`config.mk`:
```
export PLATFORM = ihp-sg13g2
export DESIGN_NAME = blur_pipeline_sequencer
export DESIGN_NICKNAME = d
export VERILOG_FILES = /design/src/rtl/blur_seq_pkg.sv /design/src/rtl/blur_pipeline_sequencer_mem_port_mux.sv /design/src/rtl/blur_pipeline_sequencer.sv
export SDC_FILE = /design/constraint.sdc
export NUM_CORES = 1
export LEC_CHECK = 0
export ABC_AREA = 1
export BUFFER_PORTS_ARGS = -buffer_cell sg13g2_buf_1
export CAP_MARGIN = 5
export CORE_MARGIN = 24
export CORE_UTILIZATION = 35
export CTS_BUF_LIST = sg13g2_buf_4
export DETAILED_ROUTE_END_ITERATION = 8
export HOLD_SLACK_MARGIN = 0.03
export PLACE_DENSITY_LB_ADDON = 0.08
export SLEW_MARGIN = 20
export SYNTH_ARGS = -nofsm -noshare
export SYNTH_HDL_FRONTEND = slang
export SYNTH_SLANG_ARGS = --single-unit
```
`constraint.sdc`:
```
create_clock -name clk -period 1.29 [get_ports clk]
set_clock_uncertainty 0.15 [all_clocks]
set_input_delay 0.258 -clock clk [delete_from_list [all_inputs] [get_ports clk]]
set_output_delay 0.258 -clock clk [all_outputs]
set_load 0.02 [all_outputs]
```
`src/rtl/blur_seq_pkg.sv`:
```
`default_nettype none
// ============================================================================
// Module      : blur_seq_pkg
// Description : Shared types, defaults and helpers for the blur pipeline
//               sequencer (state encoding, default widths, bit search).
// Revision    : 1.0 - initial release
// ============================================================================
package blur_seq_pkg;

    typedef enum logic [2:0] {
        IDLE   = 3'd0,
        START  = 3'd1,
        RUN    = 3'd2,
        SETTLE = 3'd3,
        FINISH = 3'd4
    } seq_state_t;

    localparam int DEFAULT_ADDR_W = 19;
    localparam int DEFAULT_DATA_W = 36;
    localparam int MAX_STAGES     = 8;

    // Index of the lowest set bit of an 8-bit mask; 0 when the mask is empty.
    function automatic logic [2:0] lowest_set_bit(input logic [7:0] m);
        lowest_set_bit = 3'd0;
        for (int i = MAX_STAGES - 1; i >= 0; i--) begin
            if (m[i]) begin
                lowest_set_bit = 3'(i);
            end
        end
    endfunction

endpackage
`default_nettype wire

```
`src/rtl/blur_pipeline_sequencer_mem_port_mux.sv`:
```
`default_nettype none
// ============================================================================
// Module      : mem_port_mux
// Description : Combinational NUM_STAGES:1 selector for the shared frame
//               memory port. Forces every output to zero when the select is
//               not valid.
// Revision    : 1.0 - initial release
// ============================================================================
module mem_port_mux
    import blur_seq_pkg::*;
#(
    parameter int NUM_STAGES = 3,
    parameter int ADDR_W     = DEFAULT_ADDR_W,
    parameter int DATA_W     = DEFAULT_DATA_W
) (
    input  logic [2:0]                   sel,
    input  logic                         sel_valid,
    input  logic [NUM_STAGES*ADDR_W-1:0] read_addr_in,
    input  logic [NUM_STAGES*ADDR_W-1:0] write_addr_in,
    input  logic [NUM_STAGES*DATA_W-1:0] write_data_in,
    input  logic [NUM_STAGES-1:0]        write_valid_in,
    output logic [ADDR_W-1:0]            read_addr,
    output logic [ADDR_W-1:0]            write_addr,
    output logic [DATA_W-1:0]            write_data,
    output logic                         write_valid
);

    // Pick the selected stage's fields; out-of-range selects read as zero.
    always_comb begin
        read_addr   = '0;
        write_addr  = '0;
        write_data  = '0;
        write_valid = 1'b0;
        if (sel_valid) begin
            for (int k = 0; k < NUM_STAGES; k++) begin
                if (sel == 3'(k)) begin
                    read_addr   = read_addr_in[k*ADDR_W +: ADDR_W];
                    write_addr  = write_addr_in[k*ADDR_W +: ADDR_W];
                    write_data  = write_data_in[k*DATA_W +: DATA_W];
                    write_valid = write_valid_in[k];
                end
            end
        end
    end

endmodule
`default_nettype wire

```
`src/rtl/blur_pipeline_sequencer.sv`:
```
`default_nettype none
// ============================================================================
// Module      : blur_pipeline_sequencer
// Description : Runs the enabled frame-processing stages one at a time on a
//               shared frame-memory port: one-cycle start pulse per stage,
//               waits for its done, steers the memory port to it.
//               Optional watchdog: define SEQ_WATCHDOG_EN to add the TIMEOUT
//               parameter and the sticky timeout output.
// Revision    : 1.0 - initial release
// ============================================================================
module blur_pipeline_sequencer
    import blur_seq_pkg::*;
#(
    parameter int NUM_STAGES = 3,
    parameter int ADDR_W     = DEFAULT_ADDR_W,
    parameter int DATA_W     = DEFAULT_DATA_W
`ifdef SEQ_WATCHDOG_EN
    ,
    parameter int TIMEOUT    = 2**22
`endif
) (
    input  logic                         clk,
    input  logic                         reset,
    input  logic                         go,
    input  logic                         abort,
    input  logic [NUM_STAGES-1:0]        stage_en,
    output logic [NUM_STAGES-1:0]        stage_start,
    input  logic [NUM_STAGES-1:0]        stage_done,
    input  logic [NUM_STAGES*ADDR_W-1:0] stage_read_addr,
    input  logic [NUM_STAGES*ADDR_W-1:0] stage_write_addr,
    input  logic [NUM_STAGES*DATA_W-1:0] stage_write_data,
    input  logic [NUM_STAGES-1:0]        stage_write_valid,
    output logic [ADDR_W-1:0]            mem_read_addr,
    output logic [ADDR_W-1:0]            mem_write_addr,
    output logic [DATA_W-1:0]            mem_write_data,
    output logic                         mem_we,
    output logic                         busy,
    output logic                         done,
    output logic                         aborted,
`ifdef SEQ_WATCHDOG_EN
    output logic                         timeout,
`endif
    output logic [2:0]                   cur_stage
);

    seq_state_t              state_q;
    seq_state_t              state_d;
    logic [7:0]              mask_q;
    logic [7:0]              mask_d;
    logic [7:0]              en_pad;
    logic [7:0]              done_pad;
    logic [7:0]              rem_mask;
    logic [2:0]              cur_q;
    logic [2:0]              cur_d;
    logic                    aborted_q;
    logic                    aborted_d;
    logic                    busy_q;
    logic                    done_q;
    logic [NUM_STAGES-1:0]   start_q;
    logic [NUM_STAGES-1:0]   start_d;
    logic                    kill;
    logic                    sel_valid;
    logic                    sel_write_valid;

    // Widen the per-stage vectors to the full 8-stage index space.
    always_comb begin
        en_pad                     = '0;
        done_pad                   = '0;
        en_pad[NUM_STAGES-1:0]     = stage_en;
        done_pad[NUM_STAGES-1:0]   = stage_done;
    end

    assign rem_mask = mask_q & ~(8'd1 << cur_q);

`ifdef SEQ_WATCHDOG_EN
    localparam int TW = $clog2(TIMEOUT + 1);

    logic [TW-1:0] wd_cnt_q;
    logic          wd_hit;
    logic          timeout_q;

    // Cycle counter; zero outside RUN so it restarts on every RUN entry.
    always_ff @(posedge clk or negedge reset) begin
        if (!reset) begin
            wd_cnt_q <= '0;
        end else if (state_q != RUN) begin
            wd_cnt_q <= '0;
        end else begin
            wd_cnt_q <= wd_cnt_q + 1'b1;
        end
    end

    assign wd_hit = (state_q == RUN) && (wd_cnt_q == TW'(TIMEOUT - 1));

    // Sticky timeout flag, cleared by an accepted go.
    always_ff @(posedge clk or negedge reset) begin
        if (!reset) begin
            timeout_q <= 1'b0;
        end else if ((state_q == IDLE) && go) begin
            timeout_q <= 1'b0;
        end else if (wd_hit) begin
            timeout_q <= 1'b1;
        end
    end

    assign timeout = timeout_q;
    assign kill    = abort | wd_hit;
`else
    assign kill    = abort;
`endif

    // Next-state, mask and stage-selection logic.
    always_comb begin
        state_d   = state_q;
        mask_d    = mask_q;
        cur_d     = cur_q;
        aborted_d = aborted_q;
        case (state_q)
            IDLE: begin
                if (go) begin
                    mask_d    = en_pad;
                    cur_d     = lowest_set_bit(en_pad);
                    aborted_d = 1'b0;
                    state_d   = (|en_pad) ? START : FINISH;
                end
            end
            START: begin
                state_d = RUN;
            end
            RUN: begin
                if (done_pad[cur_q]) begin
                    mask_d = rem_mask;
                    if (|rem_mask) begin
                        cur_d   = lowest_set_bit(rem_mask);
                        state_d = SETTLE;
                    end else begin
                        state_d = FINISH;
                    end
                end
            end
            SETTLE: begin
                state_d = START;
            end
            FINISH: begin
                state_d = IDLE;
            end
            default: begin
                state_d = IDLE;
            end
        endcase
        // Abort (or watchdog expiry) overrides everything outside IDLE.
        if ((state_q != IDLE) && kill) begin
            state_d   = IDLE;
            mask_d    = '0;
            aborted_d = 1'b1;
        end
    end

    // One-hot start pulse aligned with the START state.
    always_comb begin
        start_d = '0;
        for (int k = 0; k < NUM_STAGES; k++) begin
            start_d[k] = (state_d == START) && (cur_d == 3'(k));
        end
    end

    // State and registered outputs.
    always_ff @(posedge clk or negedge reset) begin
        if (!reset) begin
            state_q   <= IDLE;
            mask_q    <= '0;
            cur_q     <= '0;
            aborted_q <= 1'b0;
            busy_q    <= 1'b0;
            done_q    <= 1'b0;
            start_q   <= '0;
        end else begin
            state_q   <= state_d;
            mask_q    <= mask_d;
            cur_q     <= cur_d;
            aborted_q <= aborted_d;
            busy_q    <= (state_d != IDLE);
            done_q    <= (state_d == FINISH);
            start_q   <= start_d;
        end
    end

    assign sel_valid = (state_q == START) || (state_q == RUN) || (state_q == SETTLE);

    mem_port_mux #(
        .NUM_STAGES (NUM_STAGES),
        .ADDR_W     (ADDR_W),
        .DATA_W     (DATA_W)
    ) u_mem_port_mux (
        .sel            (cur_q),
        .sel_valid      (sel_valid),
        .read_addr_in   (stage_read_addr),
        .write_addr_in  (stage_write_addr),
        .write_data_in  (stage_write_data),
        .write_valid_in (stage_write_valid),
        .read_addr      (mem_read_addr),
        .write_addr     (mem_write_addr),
        .write_data     (mem_write_data),
        .write_valid    (sel_write_valid)
    );

    // SETTLE keeps the port selected but blocks writes while addresses move.
    assign mem_we      = sel_write_valid && ((state_q == START) || (state_q == RUN));
    assign stage_start = start_q;
    assign busy        = busy_q;
    assign done        = done_q;
    assign aborted     = aborted_q;
    assign cur_stage   = cur_q;

endmodule
`default_nettype wire

```
=== Word-level counts from Yosys, hierarchy flattened ===
Cells that the tools add are included.

* Bits in registers: 20
* Input port bits: 235
* Output and inout bits: 84
* Word-level logic and storage cells: 87

* Magnitude comparators: 1
* Eq/ne operators: 11
* Shifts and indexed selects: 1
* Multiplexer cells: 46
* Bitwise operators: 2
* Reduce and logical (&&, ||, !) cells: 19

{| class="wikitable"
|+ Operators by type and width
! operator !! count
|-
| 19-bit 2-to-1 mux || 8
|-
| 36-bit 2-to-1 mux || 4
|-
| 3-bit 2-to-1 mux || 18
|-
| 8-bit 2-to-1 mux || 3
|-
| 8-bit one-hot mux with 2 select lines || 1
|-
| 3-bit by 1-bit equality test with 1-bit output, second input constant || 4
|-
| 3-bit by 2-bit equality test with 1-bit output, second input constant || 4
|-
| 3-bit one-hot mux with 4 select lines || 1
|-
| 3-bit zero test || 3
|-
| 3-bit nonzero test || 3
|-
| 8-bit bitwise AND || 1
|-
| 1-bit 2-to-1 mux || 8
|-
| 8-bit inverter || 1
|-
| 8-bit OR reduction || 1
|-
| 1-bit by 3-bit << shifter with 8-bit output, first input constant || 1
|-
| 3-bit != test, second input constant || 2
|-
| 3-bit one-hot mux with 2 select lines || 1
|-
| 1-bit logical AND || 5
|-
| 3-bit by 4-bit less-than comparator with 1-bit output, second input constant || 1
|-
| 2-bit nonzero test || 2
|-
| 1-bit binary-select mux with 3-bit select || 1
|-
| 3-bit equality test, second input constant || 1
|-
| 3-bit AND reduction || 1
|-
| 3-bit OR reduction || 1
|-
| 3 further kinds || 4
|}

=== Longest topological paths before layout ===
Gate-level depths: netlist of the first run.

* Depth after elaboration: 16
* Depth in mapped cells: 15
* Gate-level depth less buffers: 14

=== Modules after synthesis ===
A second synthesis of the first run with hierarchy kept.

* Cells, all modules: 681
* Area total of the unflattened synthesis: 6862.0 um2

{| class="wikitable"
|+ By module, submodules not included
! module !! times used !! cells each !! area each (um2) !! seq. area each (um2)
|-
| mem_port_mux || 1 || 506 || 4579.5 || 0.0
|-
| blur_pipeline_sequencer || 1 || 175 || 2282.5 || 930.8
|}

=== Worst setup path after synthesis of the first run ===
Ideal clock, no wire load.

* Kind: register to output
* Start: reg cur_q[0], in the netlist cur_stage[0]
* End: out mem_read_addr[12]
* Data arrival time: 1.131 ns
* Data required time: 0.882 ns
* Setup slack: -0.249 ns
* Cell stages (with the launch flop): 8
* Path buffers: 3
* Cell sequence: dfrbpq_1 -> buf_4 -> nand2_1 -> nor2_1 -> buf_1 -> buf_1 -> a22oi_1 -> a21oi_1

* Cells in the longest elaborated chain, start to end: 5
* Elaborated cells between the ends (all ways): 7
* Those cells by class: 2 x eq/ne; 4 x mux; 1 x reduce/logical

{| class="wikitable"
|+ RTL lines
! what !! line !! text
|-
| start, declared || blur_pipeline_sequencer.sv:53 || <nowiki>logic [2:0] cur_q;</nowiki>
|-
| start signal, assigned || blur_pipeline_sequencer.sv:180 || <nowiki>cur_q <= cur_d;</nowiki>
|-
| 3-bit zero test || blur_pipeline_sequencer_mem_port_mux.sv:36 || <nowiki>if (sel == 3'(k)) begin</nowiki>
|-
| 19-bit 2-to-1 mux (2 in series) || blur_pipeline_sequencer_mem_port_mux.sv:36 ||
|-
| 19-bit 2-to-1 mux (*) || blur_pipeline_sequencer_mem_port_mux.sv:36 ||
|-
| 19-bit 2-to-1 mux (*) || blur_pipeline_sequencer_mem_port_mux.sv:34 || <nowiki>if (sel_valid) begin</nowiki>
|-
| end, declared || blur_pipeline_sequencer.sv:33 || <nowiki>output logic [ADDR_W-1:0] mem_read_addr,</nowiki>
|}

Mark *: on every way between the ends. The rest lies on a longest branch, timed or not.

=== Worst setup path after layout of the first run ===
* Start: reg cur_q[0], in the netlist cur_stage[0]
* End: out mem_write_data[3]

* Cells in the longest elaborated chain, start to end: 5
* Elaborated cells between the ends (all ways): 7
* Those cells by class: 2 x eq/ne; 4 x mux; 1 x reduce/logical

{| class="wikitable"
|+ RTL lines
! what !! line !! text
|-
| 3-bit zero test || blur_pipeline_sequencer_mem_port_mux.sv:36 ||
|-
| 36-bit 2-to-1 mux (2 in series) || blur_pipeline_sequencer_mem_port_mux.sv:36 ||
|-
| 36-bit 2-to-1 mux (*) || blur_pipeline_sequencer_mem_port_mux.sv:36 ||
|-
| 36-bit 2-to-1 mux (*) || blur_pipeline_sequencer_mem_port_mux.sv:34 ||
|-
| end, declared || blur_pipeline_sequencer.sv:35 || <nowiki>output logic [DATA_W-1:0] mem_write_data,</nowiki>
|}

Marked as above.

==> results.cfg, run 1 <==
[flow_run]
maxCapViolCount = 0

[yosys]
syn_area_per_cell_um2 = 10.5
syn_nets = 671
synth_area_um2 = 4600
ys_types = 26
ys_seq_area_share_pct = 20.2
yosys_warnings = 1
syn_inst = 436
synth-seq-cells = 19
synth-main-ff-cell = dfrbpq_1

[cells_and_area]
n_fill_cell = 444
n_antenna_cell = 0
regArea_um2 = 938
multi_input_area_um2 = 3760
area_growth_syn_to_layout_pct = 129
drive_above_1_share_pct = 34.1
final_nets = 1122

[floorplanning]
die_w_um = 163
pin_count = 319
std_cell_rows = 29
die-area_um2 = 26500
core_um2 = 12500
die_h_um = 163
nWellTaps = 0
start_util_pct = 36.7

[power_and_ir_drop]
p_per_area_nw_per_um2 = 1020
leakage_nw = 266
power_mw = 10.7
vdd_drop_max_v = 0.0214

[worst_setup_path]
crit_required_ns = 0.88
critPathKind = flip-flop to primary output
r2r_end = stage_start[2]
crit_path_cell_trace = buf_2 -> nand2_2 -> nor2_2 -> buf_8 -> buf_2 -> a22oi_1 -> a21oi_2 -> buf_8
path_delay_family = buffers and inverters
crit_arrival_ns = 1.31
r2r_slack_ns = -0.34
worst_setup_path_end_kind = primary output
timing.rr.start = cur_stage[0]
crit_buf_inv = 4
r2r_cells = 12
critPathMaxFanout = 6
critical_path.startpoint_type = flip-flop
crit_slowest_cell = dfrbpq_2
slowest_delay_ns = 0.24

[sta]
worstMarginPinSlew_ns = 0.229
fin_crit_sh_pct = 133
whs_ns = 0.156
slew_viol_final = 0
fin_ws_ns = -0.424
rsz0062_at_grt = yes
period_needed_ns = 1.71
drv_fanout = 0
final-hold-violation-count = 0
finalSetupViolCount = 93
slew_headroom_pct = 90.8
fmax_mhz = 584

[routing]
drc = 0
vias_per_cell = 6.37
drt-total-wl_mm = 32.3
firstDrtPassIters = 4
ant_nets = 0
dr_total_vias = 5654
drt_iter0_drc = 570
wl_per_cell_um = 36.4

[global_routing]
grt_max_degree = 9
grt_overflow = 0
grt_usage_pct = 13.9
first_global_vias = 4984
grt_pass1_wl_mm = 40.4
antenna_found_initial = 0

[clock_tree]
cts.clk_slew.worst_paths_ns = 0.04
cts_buffers = 5
clock_sinks = 19
clock_latency_ns = 0.19
cts_tree = done
clock_path_buffers = 2
cts_max_level = 2
clockRootBuffer = buf_4

[outcome]
outcome = complete, but fails checks
violations = setup timing

[worst_hold_path]
hold_path.class = primary input to async pin

[placement]
gp_congestion = 0.693
dp_hpwl_mm = 22.9
io_buffers = 318
place_ws_ns = -0.251
-- kinds of logic after synthesis --
logic type / Yosys count / synth area share, %
AO/OA/AOI/OAI: 165 / 36.5
buffers and inverters: 63 / 10.6
AND/OR/NAND/NOR: 189 / 32.6
flip-flops: 19 / 20.2
-- timing repair --
| item | in CTS | in global routing |
|---|---|---|
| setup buffers | 25 | 16 |
| gates resized for setup | 191 | 61 |
| hold buffers | 0 | 0 |
| pin swaps | 41 | 44 |
| setup endpoints to repair | 92 | 94 |
-- worst reg2reg max path, stage by stage (launching register included) --
cell	delay (ns)
dfrbpq_2	0.24
buf_8	0.10
buf_16	0.07
buf_16	0.07
nand3_1	0.12
nand2_2	0.06
nand2_2	0.06
nor2_2	0.09
nand3_1	0.12
a22oi_1	0.16
buf_1	0.11
nand3_1	0.08
nor2_1	0.08
-- final cells by class --
class | instances | share of cell area [%]
timing repair buffer | 481 | 53.0
multi-input combinational | 354 | 35.7
sequential | 19 | 8.90
inverter | 26 | 1.55
clock buffer | 5 | 0.688
clock inverter | 3 | 0.155
-- report_power, final --
group | switching (mW) | total [mW] | internal (mW)
Clock | 0.146 | 0.296 | 0.150
Combinational | 4.53 | 9.34 | 4.81
Sequential | 0.0761 | 1.10 | 1.02
Total | 4.76 | 10.7 | 5.98
-- metrics by stage --
| stage | instance area, um2 | std cells | TNS [ns] | util [%] |
|---|---|---|---|---|
| 2_1_floorplan | 5220 | 436 | -1.90 | - |
| 3_3_place_gp | 8380 | 843 | -13.58 | 66.9 |
| 4_1_cts | 9920 | 876 | -23.15 | 79.3 |
| 6_report | 10500 | 888 | -31.06 | 84.2 |
| 5_1_grt | 10500 | 888 | -37.89 | 84.2 |
| 3_5_place_dp | 8380 | 843 | -13.84 | 66.9 |
-- registers in the layout (all words and copies together), names as in the netlist --
| name | cells |
|---|---|
| cur_stage | 3 |
| aborted | 1 |
| mask_q | 8 |
| stage_start | 3 |
| busy | 1 |
| state_q | 2 |
| done | 1 |
-- metal layers --
metal   routed length, um  track usage, %
Metal2              15400            36.8
Metal3              12800            19.7
Metal4               3890            1.17
Metal5                222               0
-- how the worst max path moves through the flow --
stage / to / cells after the start / slack [ns] / start
global placement: stage_start[1] / 10 / -0.24 / cur_stage[0]
finish: mem_write_data[3] / 8 / -0.42 / cur_stage[0]
detailed placement: stage_start[1] / 10 / -0.25 / cur_stage[0]
global route: mem_write_addr[14] / 8 / -0.50 / cur_stage[0]
floorplan: busy / 11 / -0.08 / cur_stage[1]
CTS: mem_read_addr[3] / 7 / -0.32 / cur_stage[0]
-- cells in the final DEF (no fill, tap or decap), drive strengths merged --
cell type  netlist  routed
a22oi           70      70
a21oi           75      75
nand3           14      14
a221oi           9       9
nand3b           1       1
nor4             2       2
nor2b           12      12
nor2            38      38
nand2          111     111
inv             26      29
o21ai           10      10
dfrbpq          19      19
nand2b           6       6
buf             37     486
nor3             4       4
or3              1       1
a21o             1       1
-- synth_stat cells, types with 4 or more instances --
cell type / count / area, um2
buf_1: 31 / 225
inv_1: 25 / 136
a22oi_1: 70 / 759
nand3_1: 14 / 127
a221oi_1: 9 / 131
nand2_1: 107 / 777
o21ai_1: 10 / 90.7
nor3_1: 4 / 36.3
nor2b_1: 11 / 99.8
dfrbpq_1: 19 / 931
nor2_2: 7 / 76.2
nand2b_1: 6 / 54.4
nand2_2: 4 / 43.5
nor2_1: 31 / 225
a21oi_1: 74 / 671
(Power assumes the default switching activity.)
==> run 2, diff against run 1 <==
--- a/config.mk
+++ b/config.mk
@@ -5,11 +5,10 @@
 export SDC_FILE = /design/constraint.sdc
 export NUM_CORES = 1
 export LEC_CHECK = 0
-export ABC_AREA = 1
 export BUFFER_PORTS_ARGS = -buffer_cell sg13g2_buf_1
 export CAP_MARGIN = 5
 export CORE_MARGIN = 24
-export CORE_UTILIZATION = 35
+export CORE_UTILIZATION = 37
 export CTS_BUF_LIST = sg13g2_buf_4
 export DETAILED_ROUTE_END_ITERATION = 8
 export HOLD_SLACK_MARGIN = 0.03
==> run 2 against run 1 <==
The flow still finishes with violations (setup timing). Via count is 15% lower. First-iteration DRC count is 49% lower. Total power is 2.6% higher. Synthesized area is 15% higher. Final cell count is 5.6% lower. Flip-flop and latch count stayed put. Design area grew 3.5%. Sequential power is essentially flat. Die area grew 6.4%. Utilization is 6.3 points lower. Critical path type unchanged. Highest routed layer is now Metal4.
==> results.cfg, run 2 <==
[worst_hold_path]
hold_path.class = primary input to flip-flop
worstHoldPathCells = 3

[cells_and_area]
drive_above_1_share_pct = 29.0
regMostFlops = mask_q
area_growth_syn_to_layout_pct = 106
n_fill_cell = 611
n_antenna_cell = 0
final_common_cell = buf_1
final_nets = 1072
layout_common_cells = 310 x buf_1, 93 x buf_8, 80 x mux2_1
largest_reg_flops = 8
postLayoutCoreUtil_pct = 77.9

[placement]
dp_hpwl_mm = 22.1
place_ws_ns = -0.382
io_buffers = 318
gp_congestion = 0.643

[global_routing]
grt_pass1_wl_mm = 39.5
gr-usage-metal4_pct = 0.428
grt_util_metal2_pct = 33.5
first_global_vias = 4913
grt_overflow = 0
top_usage_layer = Metal2
grt_max_degree = 9
grt_use_metal3_pct = 18.6
grt_usage_pct = 12.7
antenna_found_initial = 0

[worst_setup_path]
slowest_delay_ns = 0.23
crit_slowest_cell = dfrbpq_2
crit_required_ns = 0.88
r2r_cells = 10
path_common_cell = buf_16
critPathKind = flip-flop to primary output
worst_setup_path_end_kind = primary output
critical_path.startpoint_type = flip-flop
critPathMaxFanout = 8
crit_arrival_ns = 1.19
crit_path_cell_trace = buf_8 -> buf_16 -> buf_16 -> buf_16 -> mux2_1 -> a22oi_1 -> nor2_2 -> buf_8
r2r_slack_ns = -0.23

[power_and_ir_drop]
power_frac_clock_pct = 2.7
switching_power_mw = 4.31
leakage_nw = 325
p_int_mw = 6.70
vdd_drop_max_v = 0.0104
p_sw_share_pct = 39.2
power_mw = 11.0
pwr-share-seq_pct = 9.9
comb_power_share_pct = 87.4
p_per_area_nw_per_um2 = 1010

[floorplanning]
pin_count = 319
die_h_um = 168
std_cell_rows = 31
die_w_um = 168
core_um2 = 14000
start_util_pct = 37.9
die-area_um2 = 28100
nWellTaps = 0

[sta]
slew_headroom_pct = 90.0
whs_ns = 0.114
fin_crit_sh_pct = 124
final-hold-violation-count = 0
fin_ws_ns = -0.305
drv_fanout = 0
worstMarginPinSlew_ns = 0.251
slew_viol_final = 0
rsz0062_at_grt = yes
finalSetupViolCount = 93
fmax_mhz = 627
period_needed_ns = 1.60

[yosys]
syn_area_per_cell_um2 = 12.7
yosys_warnings = 1
syn_nets = 653
synth-main-ff-cell = dfrbpq_1
synth_top_area_share_pct = 27.7
ys_seq_area_share_pct = 17.6
synth_area_um2 = 5300
yosys.area.top_type = mux2_1
synth.most_common_cell = nor2_1
ys_top_cells_by_area = mux2_1 28%, dfrbpq_1 18%, a22oi_1 16%
synthTopCellsByCount = 84 x nor2_1, 81 x mux2_1, 76 x a22oi_1
ys_types = 29
synth-seq-cells = 19
syn_inst = 418

[outcome]
violations = setup timing
outcome = complete, but fails checks

[clock_tree]
cts.clk_slew.worst_paths_ns = 0.04
cts_buffers = 5
clock_path_buffers = 2
clock_latency_ns = 0.19
hold_buffers = 0
clock_sinks = 19
clockRootBuffer = buf_4
cts_max_level = 2
cts_tree = done

[routing]
dr_wl_metal4_mm = 1.13
wl_per_cell_um = 32.9
vias_per_cell = 5.73
firstDrtPassIters = 4
ant_nets = 0
drt-total-wl_mm = 27.6
drc = 0
wl_metal3_mm = 11.4
drt_iter0_drc = 293
dr_total_vias = 4805
wl_metal2_mm = 15.0

[flow_run]
maxCapViolCount = 0
## run 2: changes by cell type after synthesis, sizes merged, moves of 6 or more
| cell | previous run | this run |
|---|---|---|
| nand2 | 111 | 8 |
| mux2 | 0 | 81 |
| a21oi | 75 | 10 |
| nor2 | 38 | 84 |
| inv | 26 | 12 |
| o21ai | 10 | 21 |
| a221oi | 9 | 1 |
| nand3 | 14 | 6 |
| buf | 37 | 44 |
| or2 | 0 | 7 |
| a22oi | 70 | 76 |
| nor3 | 4 | 10 |
## run 2: repair_timing
item | CTS | global route
setup buffers | 16 | 10
endpoints found under the setup margin | 92 | 93
resized for setup | 202 | 23
pin swaps | 111 | 47
## run 2: cells by family after synthesis
group	after synthesis	synth area share [%]
and+or+nand+nor	149	23.3
AOI/OAI and AO/OA	112	22.2
muxes	81	27.7
buffers and inverters	56	8.93
DFF	19	17.6
xor gates and xnor gates	1	0.274
## run 2: per-layer routing
metal,vias up,part of all wire [%]
Metal1,2379,-
Metal4,0,4.1
Metal2,2256,54
Metal3,170,42
Metal5,-,0
## run 2: area by class of cell
cell class	count	area [um2]	area share, %
clock inverter	3	16.3	0.150
timing repair buffer	456	5590	51.2
sequential	19	940	8.61
inverter	12	70.8	0.648
multi-input combinational	343	4220	38.7
clock buffer	5	72.6	0.665
## run 2: power groups by stage
stage          clock network, mW  registers (mW)  logic (mW)
2_1_floorplan                  0            1.11        4.66
3_3_place_gp                   0            1.11        6.23
3_5_place_dp                   0            1.12        6.31
4_1_cts                    0.304            1.09        9.15
5_1_grt                    0.331            1.10        10.1
6_report                   0.297            1.09        9.63
## run 2: worst paths after layout
kind,from,endpoint
setup / recovery,cur_stage[1],mem_read_addr[6]
hold / removal,stage_en[2],mask_q[2]
setup reg to reg,cur_stage[1],stage_start[2]
hold reg to reg,aborted,aborted
max in group asynchronous,reset,stage_start[1]
min in group asynchronous,reset,cur_stage[2]
## run 2: critical path: cells and delay by family, from the launching register on
family | cells | cell delay (ns)
AOI/OAI and AO/OA | 1 | 0.10
muxes | 1 | 0.17
DFF | 1 | 0.23
buffers and inverters | 5 | 0.41
and+or+nand+nor | 1 | 0.07
## run 2: metrics by stage
step           TNS, ns  area [um2]  instances
2_1_floorplan   -0.848        6050        418
3_3_place_gp     -6.32        8780        805
3_5_place_dp    -14.81        8790        807
4_1_cts         -21.30       10700        829
5_1_grt         -28.53       10900        838
6_report        -21.50       10900        838
